This run uses the ASAP7 PDK with modified .lib files. The gates' delay, capacitance and power values were changed, so the results differ from those of the original ASAP7. The other PDK files (.lef, .gds, wire RC) are unchanged.

File: config.mk
export PLATFORM = asap7
export DESIGN_NAME = decoder3_8
export DESIGN_NICKNAME = d
export VERILOG_FILES = /design/src/rtl/decoder_pkg.sv /design/src/rtl/decoder_core.sv /design/src/rtl/decoder3_8.sv
export SDC_FILE = /design/constraint.sdc
export NUM_CORES = 1
export LEC_CHECK = 0
export ABC_AREA = 1
export BUFFER_PORTS_ARGS = -buffer_cell BUFx2_ASAP7_75t_R
export CORE_AREA = 2 2 6.1 6.3
export CORNER = WC
export DETAILED_ROUTE_END_ITERATION = 10
export DIE_AREA = 0 0 8.1 8.3
export PLACE_DENSITY = 0.55
export SETUP_SLACK_MARGIN = 30.0
export SKIP_LAST_GASP = 1
export SYNTH_ARGS = -nofsm -noshare
export SYNTH_HDL_FRONTEND = slang
export SYNTH_SLANG_ARGS = --single-unit
export WC_NLDM_LIB_FILES = /design/modified/asap7sc7p5t_AO_RVT_SS_nldm_211120.lib /design/modified/asap7sc7p5t_INVBUF_RVT_SS_nldm_220122.lib /design/modified/asap7sc7p5t_OA_RVT_SS_nldm_211120.lib /design/modified/asap7sc7p5t_SIMPLE_RVT_SS_nldm_211120.lib /design/modified/asap7sc7p5t_SEQ_RVT_SS_nldm_220123.lib
File: constraint.sdc
# times in ps, capacitances in fF
create_clock -name clk -period 360 [get_ports clk]
set_input_delay 18 -clock clk [delete_from_list [all_inputs] [get_ports clk]]
set_output_delay 18 -clock clk [all_outputs]
set_load 2 [all_outputs]
File: src/rtl/decoder_pkg.sv
// decoder_pkg: shared select-width default and output-width derivation for the decoder family
package decoder_pkg;
    localparam int SEL_W_DEF = 3;
    function automatic int out_w(input int sel_w);
        return 1 << sel_w;
    endfunction
endpackage

File: src/rtl/decoder_core.sv
// decoder_core: combinational active-high one-hot decode of a, gated by en
module decoder_core
    import decoder_pkg::*;
#(
    parameter int SEL_W = SEL_W_DEF,
    localparam int OUT_W = out_w(SEL_W)
) (
    input  logic [SEL_W-1:0] a,
    input  logic             en,
    output logic [OUT_W-1:0] y_comb
);
    always_comb y_comb = en ? OUT_W'(1) << a : '0;
endmodule

File: src/rtl/decoder3_8.sv
// decoder3_8: registered one-hot decoder with selectable output polarity and a valid flag
module decoder3_8
    import decoder_pkg::*;
#(
    parameter int SEL_W = SEL_W_DEF,
    parameter bit ACTIVE_LOW = 1'b0,
    localparam int OUT_W = out_w(SEL_W)
) (
    input  logic             clk,
    input  logic             rst,
    input  logic             en,
    input  logic [SEL_W-1:0] a,
    output logic [OUT_W-1:0] y,
    output logic             y_vld
);
    if (SEL_W < 1 || SEL_W > 6) begin : g_bad_sel_w
        $error("decoder3_8: SEL_W=%0d outside 1..6", SEL_W);
    end
    localparam logic [OUT_W-1:0] POL = {OUT_W{ACTIVE_LOW}};
    logic [OUT_W-1:0] y_comb, y_d, y_q;
    logic             y_vld_d, y_vld_q;
    decoder_core #(.SEL_W(SEL_W)) u_core (
        .a      (a),
        .en     (en),
        .y_comb (y_comb)
    );
    always_comb begin
        y_d     = y_comb ^ POL;
        y_vld_d = en;
    end
    always_ff @(posedge clk) begin
        if (rst) begin
            y_q     <= POL;
            y_vld_q <= 1'b0;
        end else begin
            y_q     <= y_d;
            y_vld_q <= y_vld_d;
        end
    end
    assign y     = y_q;
    assign y_vld = y_vld_q;
    // active lines are exactly one-hot while valid, and all idle otherwise
    a_onehot_iff_vld: assert property (@(posedge clk) disable iff (rst)
        $onehot(y_q ^ POL) == y_vld_q);
endmodule

File: asap7_excerpts/config.mk
# From asap7/config.mk (excerpt)
# A value set with ?= is a default, which the design's own settings replace.
export DONT_USE_CELLS          = *x1p*_ASAP7* *xp*_ASAP7*
export DONT_USE_CELLS          += SDF* ICG*
export IO_PLACER_H             ?= M4
export IO_PLACER_V             ?= M5
export MIN_ROUTING_LAYER       ?= M2
export MIN_CLK_ROUTING_LAYER   ?= M4
export MAX_ROUTING_LAYER       ?= M7
File: asap7_excerpts/tech.lef
# From asap7/lef/asap7_tech_1x_201209.lef (excerpt)
LAYER M1
  TYPE ROUTING ;
  DIRECTION VERTICAL ;
  PITCH 0.036 ;
  WIDTH 0.018 ;
END M1
LAYER M2
  TYPE ROUTING ;
  DIRECTION HORIZONTAL ;
  WIDTH 0.018 ;
  PITCH 0.045 0.036 ;
END M2
LAYER M3
  TYPE ROUTING ;
  DIRECTION VERTICAL ;
  PITCH 0.036 ;
  WIDTH 0.018 ;
END M3
LAYER M4
  TYPE ROUTING ;
  DIRECTION HORIZONTAL ;
  PITCH 0.048 ;
  WIDTH 0.024 ;
END M4
LAYER M5
  TYPE ROUTING ;
  DIRECTION VERTICAL ;
  PITCH 0.048 ;
  WIDTH 0.024 ;
END M5
LAYER M6
  TYPE ROUTING ;
  DIRECTION HORIZONTAL ;
  PITCH 0.064 ;
  WIDTH 0.032 ;
END M6
LAYER M7
  TYPE ROUTING ;
  DIRECTION VERTICAL ;
  PITCH 0.064 ;
  WIDTH 0.032 ;
  TYPE ROUTING ;
  DIRECTION VERTICAL ;
END M7
# From asap7/lef/asap7sc7p5t_28_R_1x_220121a.lef (excerpt)
SITE asap7sc7p5t
  CLASS CORE ;
  SIZE 0.054 BY 0.270 ;
END asap7sc7p5t
File: asap7_excerpts/setRC.tcl
# From asap7/setRC.tcl (excerpt)
# Resistance in kohm and capacitance in fF, per um of wire. Final timing uses extracted values instead.
set_layer_rc -layer M2 -resistance 4.62311E-02 -capacitance 1.84542E-01
set_layer_rc -layer M3 -resistance 3.63251E-02 -capacitance 1.53955E-01
set_layer_rc -layer M4 -resistance 2.03083E-02 -capacitance 1.89434E-01
set_layer_rc -layer M5 -resistance 1.93005E-02 -capacitance 1.71593E-01
set_layer_rc -layer M6 -resistance 1.18619E-02 -capacitance 1.76146E-01
set_layer_rc -layer M7 -resistance 1.25311E-02 -capacitance 1.47030E-01
set_wire_rc -signal -resistance 3.23151E-02 -capacitance 1.73323E-01
set_wire_rc -clock -resistance 5.13971E-02 -capacitance 1.44549E-01
File: asap7_excerpts/modified/cells.lib
/* modified .lib (not the original values) */
/* Excerpt of the modified library that the flow read. Cells: for some kinds of gate, the type with
   the most instances after synthesis of run 1. It also covers part of the worst setup path after
   layout of run 1. Delay tables are given for some arcs of that path, cut to the rows and columns
   near its slews and loads. The other tables are samples, cut to their first index points. All
   files have the units and conditions of the first. Other cells, attributes and tables are omitted.
   */
/* /design/modified/asap7sc7p5t_INVBUF_RVT_SS_nldm_220122.lib (modified) */
library (asap7sc7p5t_INVBUF_RVT_SS_nldm_211120) {
  delay_model : table_lookup;
  capacitive_load_unit (1,ff);
  leakage_power_unit : "1pW";
  time_unit : "1ps";
  voltage_unit : "1V";
  nom_voltage : 0.63;
  lu_table_template (delay_template_7x7_x1) {
    variable_1 : input_net_transition;
    variable_2 : total_output_net_capacitance;
  }
  power_lut_template (power_template_7x7_x1) {
    variable_1 : input_transition_time;
    variable_2 : total_output_net_capacitance;
  }
  cell (BUFx2_ASAP7_75t_R) {
    area : 0.0729;
    pin (Y) {
      direction : output;
      function : "A";
      max_capacitance : 92.16;
      timing () {
        related_pin : "A";
        timing_sense : positive_unate;
        timing_type : combinational;
        cell_rise (delay_template_7x7_x1) {
          index_1 ("20, 40");
          index_2 ("1.44, 2.88");
          values ( \
            "41.2579, 48.5352", \
            "50.6488, 57.9543" \
          );
        }
      }
    }
    pin (A) {
      direction : input;
      capacitance : 0.714165;
      rise_capacitance : 0.714165;
      fall_capacitance : 0.713989;
    }
  }
  cell (INVx1_ASAP7_75t_R) {
    area : 0.04374;
    leakage_power () {
      value : 1223.38;
    }
    pin (Y) {
      direction : output;
      function : "!A";
      max_capacitance : 46.08;
      timing () {
        related_pin : "A";
        timing_sense : negative_unate;
        timing_type : combinational;
        cell_rise (delay_template_7x7_x1) {
          index_1 ("40, 80");
          index_2 ("0.72, 1.44, 2.88");
          values ( \
            "23.5962, 31.3867, 43.1798", \
            "31.274, 42.1218, 58.4111" \
          );
        }
      }
      internal_power () {
        related_pin : "A";
        rise_power (power_template_7x7_x1) {
          index_1 ("5, 10");
          index_2 ("0.72, 1.44");
          values ( \
            "0.0872493, 0.0885962", \
            "0.0847552, 0.086675" \
          );
        }
      }
    }
    pin (A) {
      direction : input;
      capacitance : 0.671369;
      rise_capacitance : 0.671369;
      fall_capacitance : 0.67061;
    }
  }
}
/* /design/modified/asap7sc7p5t_SIMPLE_RVT_SS_nldm_211120.lib (modified) */
library (asap7sc7p5t_SIMPLE_RVT_SS_nldm_211120) {
  lu_table_template (delay_template_7x7_x1) {
    variable_1 : input_net_transition;
    variable_2 : total_output_net_capacitance;
  }
  power_lut_template (power_template_7x7_x1) {
    variable_1 : input_transition_time;
    variable_2 : total_output_net_capacitance;
  }
  cell (NAND2x1_ASAP7_75t_R) {
    area : 0.08748;
    leakage_power () {
      value : 1795.02;
    }
    pin (Y) {
      direction : output;
      function : "(!A) + (!B)";
      max_capacitance : 46.08;
      timing () {
        related_pin : "A";
        timing_sense : negative_unate;
        timing_type : combinational;
        cell_rise (delay_template_7x7_x1) {
          index_1 ("5, 10");
          index_2 ("0.72, 1.44");
          values ( \
            "25.9655, 34.1988", \
            "28.8176, 37.1216" \
          );
        }
      }
    }
    pin (A) {
      direction : input;
      capacitance : 1.4151;
      rise_capacitance : 1.4151;
      fall_capacitance : 1.3654;
    }
    pin (B) {
      direction : input;
      capacitance : 1.4144;
      rise_capacitance : 1.41426;
      fall_capacitance : 1.4144;
    }
  }
  cell (NOR2x1_ASAP7_75t_R) {
    area : 0.08748;
    leakage_power () {
      value : 2962.04;
    }
    pin (Y) {
      direction : output;
      function : "(!A * !B)";
      max_capacitance : 46.08;
      timing () {
        related_pin : "A";
        timing_sense : negative_unate;
        timing_type : combinational;
        cell_rise (delay_template_7x7_x1) {
          index_1 ("5, 10");
          index_2 ("0.72, 1.44");
          values ( \
            "14.2236, 18.9667", \
            "15.8883, 20.6666" \
          );
        }
      }
      internal_power () {
        related_pin : "B";
        rise_power (power_template_7x7_x1) {
          index_1 ("5, 10, 20");
          index_2 ("0.72, 1.44");
          values ( \
            "0.268595, 0.272504", \
            "0.261393, 0.266082", \
            "0.255584, 0.259398" \
          );
        }
      }
    }
    pin (A) {
      direction : input;
      capacitance : 1.3821;
      rise_capacitance : 1.34225;
      fall_capacitance : 1.3821;
    }
    pin (B) {
      direction : input;
      capacitance : 1.40481;
      rise_capacitance : 1.40481;
      fall_capacitance : 1.40228;
    }
  }
  cell (OR3x2_ASAP7_75t_R) {
    area : 0.10206;
    leakage_power () {
      value : 2887.23;
    }
    pin (Y) {
      direction : output;
      function : "(A) + (B) + (C)";
      max_capacitance : 92.16;
      timing () {
        related_pin : "A";
        timing_sense : positive_unate;
        timing_type : combinational;
        cell_rise (delay_template_7x7_x1) {
          index_1 ("5, 10");
          index_2 ("1.44, 2.88, 5.76");
          values ( \
            "22.5755, 27.9232, 37.752", \
            "24.3792, 29.6679, 39.5208" \
          );
        }
      }
    }
    pin (A) {
      direction : input;
      capacitance : 0.736652;
      rise_capacitance : 0.736652;
      fall_capacitance : 0.735363;
    }
    pin (B) {
      direction : input;
      capacitance : 0.681738;
      rise_capacitance : 0.672173;
      fall_capacitance : 0.681738;
    }
    pin (C) {
      direction : input;
      capacitance : 0.721317;
      rise_capacitance : 0.709961;
      fall_capacitance : 0.721317;
    }
  }
}
/* /design/modified/asap7sc7p5t_SEQ_RVT_SS_nldm_220123.lib (modified) */
library (asap7sc7p5t_SEQ_RVT_SS_nldm_220123) {
  lu_table_template (delay_template_7x7) {
    variable_1 : input_net_transition;
    variable_2 : total_output_net_capacitance;
  }
  power_lut_template (passive_power_template_7x1) {
    variable_1 : input_transition_time;
  }
  cell (DFFHQNx1_ASAP7_75t_R) {
    area : 0.2916;
    leakage_power () {
      value : 4470.5;
    }
    pin (QN) {
      direction : output;
      function : "IQN";
      max_capacitance : 46.08;
      timing () {
        related_pin : "CLK";
        timing_sense : non_unate;
        timing_type : rising_edge;
        cell_fall (delay_template_7x7) {
          index_1 ("40, 80, 160");
          index_2 ("0.72, 1.44");
          values ( \
            "119.374, 131.575", \
            "135.013, 147.201", \
            "156.883, 169.079" \
          );
        }
      }
    }
    pin (CLK) {
      direction : input;
      capacitance : 0.661024;
      rise_capacitance : 0.660919;
      fall_capacitance : 0.661024;
      internal_power () {
        when : "(!D * !QN)";
        fall_power (passive_power_template_7x1) {
          index_1 ("5, 10, 20");
          values ( \
            "0.550588, 0.548023, 0.543024" \
          );
        }
      }
    }
    pin (D) {
      direction : input;
      capacitance : 0.776594;
      rise_capacitance : 0.776594;
      fall_capacitance : 0.767612;
    }
    ff (IQN,IQNN) {
      clocked_on : "CLK";
      next_state : "!D";
    }
  }
}
(results with the modified .lib)
=== The excerpt's cells in the synthesized netlist of run 1 ===
{| class="wikitable"
|+ Instances and area
! cell !! count !! total area (µm²)
|-
| INVx1 || 11 || 0.481
|-
| DFFHQNx1 || 9 || 2.624
|-
| NOR2x1 || 9 || 0.787
|-
| OR3x2 || 2 || 0.204
|-
| NAND2x1 || 2 || 0.175
|-
| types not in the excerpt (2) || 3 || 0.248
|-
| total || 36 || 4.520
|}

=== Worst setup path after layout of run 1, arc by arc ===
With extracted wires. A load is pins plus wire; the timer also models wire resistance, so a delay can differ from the table's value at that load.

* Kind: register to output
* Clock arrival at the launching flip-flop: 88.2 ps

{| class="wikitable"
|+ Arcs
! cell !! pins !! edge in and out !! input wire delay (ps) !! input transition (ps) !! load capacitance (fF) !! cell delay (ps)
|-
| DFFHQNx1 || CLK->QN || rise->fall || 0.0 || 46.4 || 0.78 || 122.9
|-
| INVx1 || A->Y || fall->rise || 0.1 || 45.3 || 0.79 || 25.3
|-
| BUFx2 || A->Y || rise->rise || 0.1 || 29.0 || 2.20 || 49.2
|}

* Data arrival time: 286.0 ps
* Required time: 342.0 ps
* Slack: 56.0 ps

(results with the modified .lib)
==> impl_metrics.tcl, run 1 <==
set metrics [dict create \
    dpl.hpwl_um 67 \
    setup-tns-final_ps 0 \
    fmax_mhz 3290 \
    dp_cells 80 \
    antennaDiodeCount 0 \
    hold_violations 0 \
    hold_depth 4 \
    start_util_pct 27.9 \
    synthTopCellsByCount "INVx1, DFFHQNx1, NOR2x1" \
    worstPathMaxFanout 1 \
    fin_crit_sh_pct 84.4 \
    rsz0062_at_grt "no" \
    drv_slew 0 \
    post_cts_resized 0 \
    final_cells 90 \
    synthTopCellsByArea "DFFHQNx1, NOR2x1, INVx1, OR3x2, NAND2x1" \
    yosysMostFrequentCell "INVx1" \
    seq_power_share_pct 56.1 \
    critPathCaptureType "output port" \
    clockBufferDepth 2 \
    worstMarginPinSlew_ps 95.5 \
    setup_violations 0 \
    synth_top_area_share_pct 58.1 \
    routedWlPerCell_um 0.856 \
    p_per_area_nw_per_um2 7270 \
    overflow 0 \
    die_area_um2 67.2 \
    internal_power_uw 38.0 \
    p_sw_uw 13.6 \
    ir_drop_v 0.00145 \
    synth_ff_type "DFFHQNx1" \
    routed_wl_um 77 \
    yosysUniqueCellTypes 7 \
    core_area_um2 16.2 \
    path_cells "INVx1, BUFx2" \
    drc 0 \
    gp_congestion 0.468 \
    ys_seq_elements 9 \
    finalPower_uw 51.7 \
    synth_top_cell_by_area "DFFHQNx1" \
    critPathLaunchType "register" \
    grt_pass1_wl_um 128 \
    final_nets 67 \
    critPathRequiredTime_ps 342 \
    netlist_area_um2 4.52 \
    worstSetupStartpoint "y_vld$_SDFF_PP0_" \
    crit_slowest_cell "DFFHQNx1" \
    detail_route.first_pass.iterations 2 \
    ios 15 \
    leakage_nw 138 \
    path_class "reg -> out" \
    cts-htree-levels 1 \
    synth_fp_nets 42 \
    vias_per_cell 3.34 \
    cp_slowest_stage_delay_ps 123 \
    track_usage_pct 1.64 \
    relSlewSlack_pct 70.2 \
    fin_hold_ws_ps 5.19 \
    vias 301 \
    ys_warn_count 1 \
    path_depth 2 \
    path_buf_inv 2 \
    hold_class "in -> reg" \
    synthCells 36 \
    max_cap_viol_count 0 \
    grt_pass1_vias 301 \
    drt_iter0_drc 6 \
    fp-row-count 15 \
    tritoncts "built" \
    grt_max_degree 6 \
    cts.reportedPaths.clkPinSlew_ps 46 \
    numCtsBuffers 3 \
    avgSynthCellArea_um2 0.126 \
    switching_share_pct 26.4 \
    die_x_um 8.10 \
    cts_sinks 9 \
    ant_nets 0 \
    synthArstFlopShare_pct 0 \
    yosysSeqAreaShare_pct 58.1 \
    power_frac_comb_pct 11.4 \
    area_growth_syn_to_layout_pct 57.4 \
    cts-root-buf "BUFx2" \
    die_h_um 8.30 \
    drive_gt1_share_pct 46.7 \
    hold_path_startpoint "en" \
    crit_family "flip-flops" \
    clkPwrFrac_pct 32.5 \
    cp_data_arrival_time_ps 286 \
    finalWorstPathRequiredPeriod_ps 304 \
    outcome "complete, no violations" \
    io_buffers 14 \
]
state kept, by name, summed over array words and instances, names as in the netlist:
register  flops
y             8
y_vld         1
power by group through the flow:
stage                     Clock [mW]  Sequential, mW  Combinational, mW
after floorplan                    0          0.0302            0.00316
after global placement             0          0.0302            0.00512
after detailed placement           0          0.0302            0.00513
after CTS                     0.0170          0.0290            0.00599
after global routing          0.0180          0.0290            0.00619
final                         0.0168          0.0290            0.00592
placed cells by master (no fill, tap or decap), drive strengths merged:
cell    instances
OR2             2
OR3             2
DFFHQN          9
NOR2            9
NAND2           2
BUF            23
INV            13
metal layers:
layer / up-vias / global-route usage [%] / wire length (µm)
M1: 145 / - / -
M2: 129 / 2.80 / 31
M3: 18 / 2.46 / 28
M4: 9 / 0.780 / 7
M5: 0 / 2.30 / 9
M6: 0 / 0 / 0
M7: - / 0 / 0
through the flow:
stage	instance area, µm²	setup slack (ps)	util, %
6_report	7.12	56.0	44.0
5_1_grt	7.12	42.5	44.0
4_1_cts	7.12	52.9	44.0
3_5_place_dp	6.42	139	39.6
3_3_place_gp	6.42	139	39.6
2_1_floorplan	4.52	179	-
final cells by class:
type / instances / area (µm²)
fillers: 101 / 9.07
flip-flops and latches: 9 / 2.62
repair buffers: 20 / 1.46
multi-input cells: 15 / 1.34
well taps: 30 / 0.875
inverters: 12 / 0.554
clock buffers: 3 / 0.219
clock inverters: 1 / 0.0437
worst paths after layout:
path          endpoint  slack [ps]
max              y_vld          56
min   y_vld$_SDFF_PP0_           5
logic make-up (layout without fill, tap and decap cells):
group / Yosys count / after routing / synth area share [%]
simple gates: 15 / 15 / 29.7
buf+inv: 12 / 36 / 12.3
flops: 9 / 9 / 58.1
repair_timing:
item,CTS,global route
endpoints found under the hold margin,9,0
hold buffers,6,0
setup buffers,0,0
Power figures use the tool's default switching activity.
==> run 2: changes to the inputs <==
- clock period: 360 -> 310 ps (I/O delays scaled with it)
(results with the modified .lib)
==> run 2 against run 1 <==
Effect of this change: power rose by 17%; non-clock buffer count rose by 1; combinational power rose by 22%; cell count rose by 1.1%; critical path type unchanged.
==> impl_metrics.tcl, run 2 (synthesized netlist as in run 1, its figures left out) <==
set metrics [dict create \
    cts-htree-levels 1 \
    grt_max_degree 6 \
    cts-root-buf "BUFx2" \
    cp_data_arrival_time_ps 283 \
    path_buf_inv 2 \
    clockBufferDepth 2 \
    tritoncts "built" \
    p_per_area_nw_per_um2 8260 \
    grt_pass1_vias 306 \
    critPathRequiredTime_ps 295 \
    io_buffers 14 \
    path_cells "INVx1, BUFx3" \
    antennaDiodeCount 0 \
    drive_gt1_share_pct 47.5 \
    hold_violations 0 \
    crit_family "flip-flops" \
    cp_slowest_stage_delay_ps 123 \
    drt-m2-wl_um 26 \
    pre_cts_slack_ps 91.3 \
    dpl.hpwl_um 67 \
    gp_congestion 0.468 \
    worstMarginPinSlew_ps 95.5 \
    fin_crit_sh_pct 96.3 \
    cts_sinks 9 \
    ios 15 \
    grt_pass1_wl_um 125 \
    fmax_mhz 3350 \
    design_area_um2 7.32 \
    die_x_um 8.10 \
    max_cap_viol_count 0 \
    path_class "reg -> out" \
    fin_hold_ws_ps 2.68 \
    wl_m3_um 28 \
    post-cts-setup-buffers 0 \
    die_area_um2 67.2 \
    drv_slew 0 \
    vias 304 \
    detail_route.first_pass.iterations 2 \
    critPathCaptureType "output port" \
    worstPathMaxFanout 1 \
    timing.final.ws_setup_ps 11.5 \
    overflow 0 \
    area_growth_syn_to_layout_pct 61.9 \
    ant_nets 0 \
    routed_wl_um 76 \
    layout_common_cells "BUFx2, INVx1, NOR2x1, BUFx3, DFFHQNx1" \
    rsz0062_at_grt "yes" \
    largest_register_ffs 8 \
    drc 0 \
    placed_cell_area_um2 6.42 \
    routedWlPerCell_um 0.835 \
    start_util_pct 27.9 \
    drt_iter0_drc 8 \
    wl_m4_um 12 \
    setup_violations 0 \
    critPathLaunchType "register" \
    ir_drop_v 0.00170 \
    leakage_nw 157 \
    fp-row-count 15 \
    track_usage_pct 1.59 \
    vias_per_cell 3.34 \
    die_h_um 8.30 \
    finalWorstPathRequiredPeriod_ps 299 \
    outcome "complete, no violations" \
    crit_slowest_cell "DFFHQNx1" \
    numCtsBuffers 3 \
    core_area_um2 16.2 \
    cts.reportedPaths.clkPinSlew_ps 46 \
    relSlewSlack_pct 70.2 \
    hold_class "in -> reg" \
    final_nets 68 \
    final_common_cell "BUFx2" \
]
run 2: routing by layer:
metal / global-route usage [%] / share of wire [%] / vias to the layer above
M2: 2.18 / 34 / 130
M6: 0 / 0 / 0
M3: 2.51 / 37 / 18
M7: 0 / 0 / -
M1: - / - / 147
M5: 2.24 / 12 / 0
M4: 1.20 / 16 / 9
run 2: metrics by stage:
| step | std cells | utilization (%) | power [mW] | setup TNS [ps] |
|---|---|---|---|---|
| CTS | 91 | 45.2 | 0.0607 | 0 |
| global route | 91 | 45.2 | 0.0621 | -2.82 |
| finish | 91 | 45.2 | 0.0605 | 0 |
| detailed placement | 80 | 39.6 | 0.0411 | 0 |
| floorplan | 36 | - | 0.0388 | 0 |
| global placement | 80 | 39.6 | 0.0410 | 0 |
run 2: power breakdown:
part	switching, mW	internal [mW]
registers	0.000163	0.0335
logic	0.00381	0.00332
clock network	0.0119	0.00758
total	0.0159	0.0444
run 2: layout make-up:
type                    instances  area (µm²)
clock buffers                   3       0.219
clock inverters                 1      0.0437
fillers                        96        8.86
inverters                      12       0.554
multi-input cells              15        1.34
flip-flops and latches          9        2.62
well taps                      30       0.875
repair buffers                 21        1.66
run 2: worst paths after layout:
path / from / to / slack, ps / depth (start not counted)
max: y_vld$_SDFF_PP0_ / y_vld / 11 / 2
min: en / y_vld$_SDFF_PP0_ / 3 / 4
run 2: repair_timing:
item / CTS / global route
resized for setup: 9 / 0
hold buffers: 7 / 0
setup endpoints to repair: 9 / 9
hold endpoints to repair: 9 / 0
run 2: tightest hold or removal path, cell delays in order:
cell and delay (ps):
BUFx2 32, INVx1 24, NOR2x1 19, BUFx2 40
==> run 3: changes to the inputs <==
- ABC_AREA: 1 -> not set
- clock period: 310 -> 245 ps (I/O delays scaled with it)
(results with the modified .lib)
==> run 3 against run 2 <==
Effect of this change: the run now ends with setup timing unresolved; wire length up 7.9%; combinational power is 3% higher; setup slack got worse by 62 ps; non-clock buffer count stayed put; sequential share of layout area grew 1.0 points; hold slack gained 20 ps; synthesized cell count fell by 11%; sequential power increased by 26%; cell area fell by 2.8%; clock-buffer cell count unchanged; power is 23% higher; global-route usage up 0.24 points; critical path type unchanged; critical endpoint is now y[4].
==> impl_metrics.tcl, run 3 <==
set metrics [dict create \
    ys_seq_elements 9 \
    fin_crit_sh_pct 121 \
    worstPathMaxFanout 1 \
    hold_depth 4 \
    ant_nets 0 \
    synth_fp_nets 38 \
    avgSynthCellArea_um2 0.135 \
    finalPower_uw 74.5 \
    synthArstFlopShare_pct 0 \
    timing.final.ws_setup_ps -50.4 \
    p_per_area_nw_per_um2 10500 \
    setup_violations 9 \
    io_buffers 14 \
    vias_per_cell 3.67 \
    synthTopCellsByCount "INVx1, DFFHQNx1, AND5x1, AND4x1" \
    critPathLaunchType "register" \
    drt_iter0_drc 1 \
    synth_top_area_share_pct 60.8 \
    cts.reportedPaths.clkPinSlew_ps 47 \
    drive_gt1_share_pct 47.4 \
    post-cts-setup-buffers 0 \
    largest_register_ffs 8 \
    outcome "finished with violations" \
    dp_cells 76 \
    synth_top_cell_by_area "DFFHQNx1" \
    start_util_pct 26.7 \
    final_nets 64 \
    drc 0 \
    setup-tns-final_ps -436 \
    netlist_area_um2 4.32 \
    antennaDiodeCount 0 \
    holdPathEnd "y_vld$_SDFF_PP0_" \
    yosysMostFrequentCell "INVx1" \
    die_area_um2 67.2 \
    final_cells 87 \
    rsz0062_at_grt "yes" \
    detail_route.first_pass.iterations 2 \
    die_x_um 8.10 \
    ir_drop_v 0.00220 \
    fmax_mhz 3380 \
    violations "setup timing" \
    hold_class "in -> reg" \
    cts-root-buf "BUFx2" \
    max_cap_viol_count 0 \
    leakage_nw 153 \
    synth_ff_type "DFFHQNx1" \
    track_usage_pct 1.83 \
    dpl.hpwl_um 70.3 \
    path_class "reg -> out" \
    critPathRequiredTime_ps 233 \
    tritoncts "built" \
    final_common_cell "BUFx2" \
    finalWorstPathRequiredPeriod_ps 295 \
    hold_path_startpoint "rst" \
    ys_warn_count 1 \
    area_growth_syn_to_layout_pct 64.9 \
    vias 319 \
    cp_data_arrival_time_ps 283 \
    grt_max_degree 10 \
    hold_violations 0 \
    grt_pass1_wl_um 142 \
    cts_sinks 9 \
    clockBufferDepth 2 \
    die_h_um 8.30 \
    cts-htree-levels 1 \
    synthCells 32 \
    yosysSeqAreaShare_pct 60.8 \
    layout_common_cells "BUFx2, INVx1, BUFx3, DFFHQNx1, AND5x1" \
    relSlewSlack_pct 81.4 \
    critPathCaptureType "output port" \
    numCtsBuffers 3 \
    routedWlPerCell_um 0.943 \
    synthTopCellsByArea "DFFHQNx1, AND5x1, INVx1, AND4x1, AND2x2" \
    routed_wl_um 82 \
    drv_slew 0 \
    overflow 0 \
    grt_pass1_vias 326 \
    yosysUniqueCellTypes 8 \
    gp_congestion 0.481 \
    worstMarginPinSlew_ps 59.5 \
    ios 15 \
    fp-row-count 15 \
    core_area_um2 16.2 \
]
==> run 3: where the power goes <==
| group | internal [mW] | switching, mW | leakage [nW] |
|---|---|---|---|
| clock network | 0.00958 | 0.0149 | 5.82 |
| logic | 0.00339 | 0.00393 | 114 |
| registers | 0.0424 | 0.000200 | 33.1 |
==> run 3: metrics by stage <==
| step | hold slack (ps) | area [µm²] | util [%] | setup slack, ps |
|---|---|---|---|---|
| after floorplan | 24.4 | 4.32 | - | 70.0 |
| after global placement | 83.6 | 6.21 | 38.4 | 9.87 |
| after detailed placement | 83.7 | 6.21 | 38.4 | 11.7 |
| after CTS | 21.6 | 7.12 | 44.0 | -54.8 |
| after global routing | 21.4 | 7.12 | 44.0 | -67.2 |
| final | 22.6 | 7.12 | 44.0 | -50.4 |
==> run 3: how the worst max path moves through the flow <==
stage                     from  slack (ps)  depth (start not counted)         endpoint
5_1_grt        y[4]$_SDFF_PP0_         -67                          2             y[4]
2_1_floorplan              rst          70                          2  y[1]$_SDFF_PP0_
3_3_place_gp              a[1]          10                          3  y[5]$_SDFF_PP0_
6_report       y[4]$_SDFF_PP0_         -50                          2             y[4]
4_1_cts        y[4]$_SDFF_PP0_         -55                          2             y[4]
3_5_place_dp              a[1]          12                          3  y[1]$_SDFF_PP0_
==> run 3: worst max-delay path, stage by stage, from the launching register on <==
cell and delay (ps):
DFFHQNx1 123, INVx1 26, BUFx3 45
==> run 3: routing by layer <==
metal	wire, µm	part of all wire (%)	track usage, %	up-vias
M3	34	41	2.88	17
M6	0	0	0	0
M1	-	-	-	154
M5	10	12	2.55	0
M4	7	8.5	1.08	9
M2	30	37	2.80	139
M7	0	0	0	-
==> run 3: cell type report <==
| class | instances | area (µm²) |
|---|---|---|
| clock buffers | 3 | 0.219 |
| clock inverters | 1 | 0.0437 |
| fillers | 82 | 9.07 |
| inverters | 13 | 0.612 |
| multi-input cells | 10 | 1.08 |
| flip-flops and latches | 9 | 2.62 |
| well taps | 30 | 0.875 |
| repair buffers | 21 | 1.66 |
==> run 3: kinds of logic after synthesis <==
logic type | after synthesis | synth area share [%]
buffers and inverters | 13 | 14.2
DFF | 9 | 60.8
and+or+nand+nor | 10 | 25.0
==> run 3: what timing repair did <==
action | in CTS | in global routing
setup endpoints to repair | 9 | 9
endpoints found under the hold margin | 9 | 0
hold buffers | 7 | 0
pin swaps | 0 | 0
gates resized for setup | 9 | 0
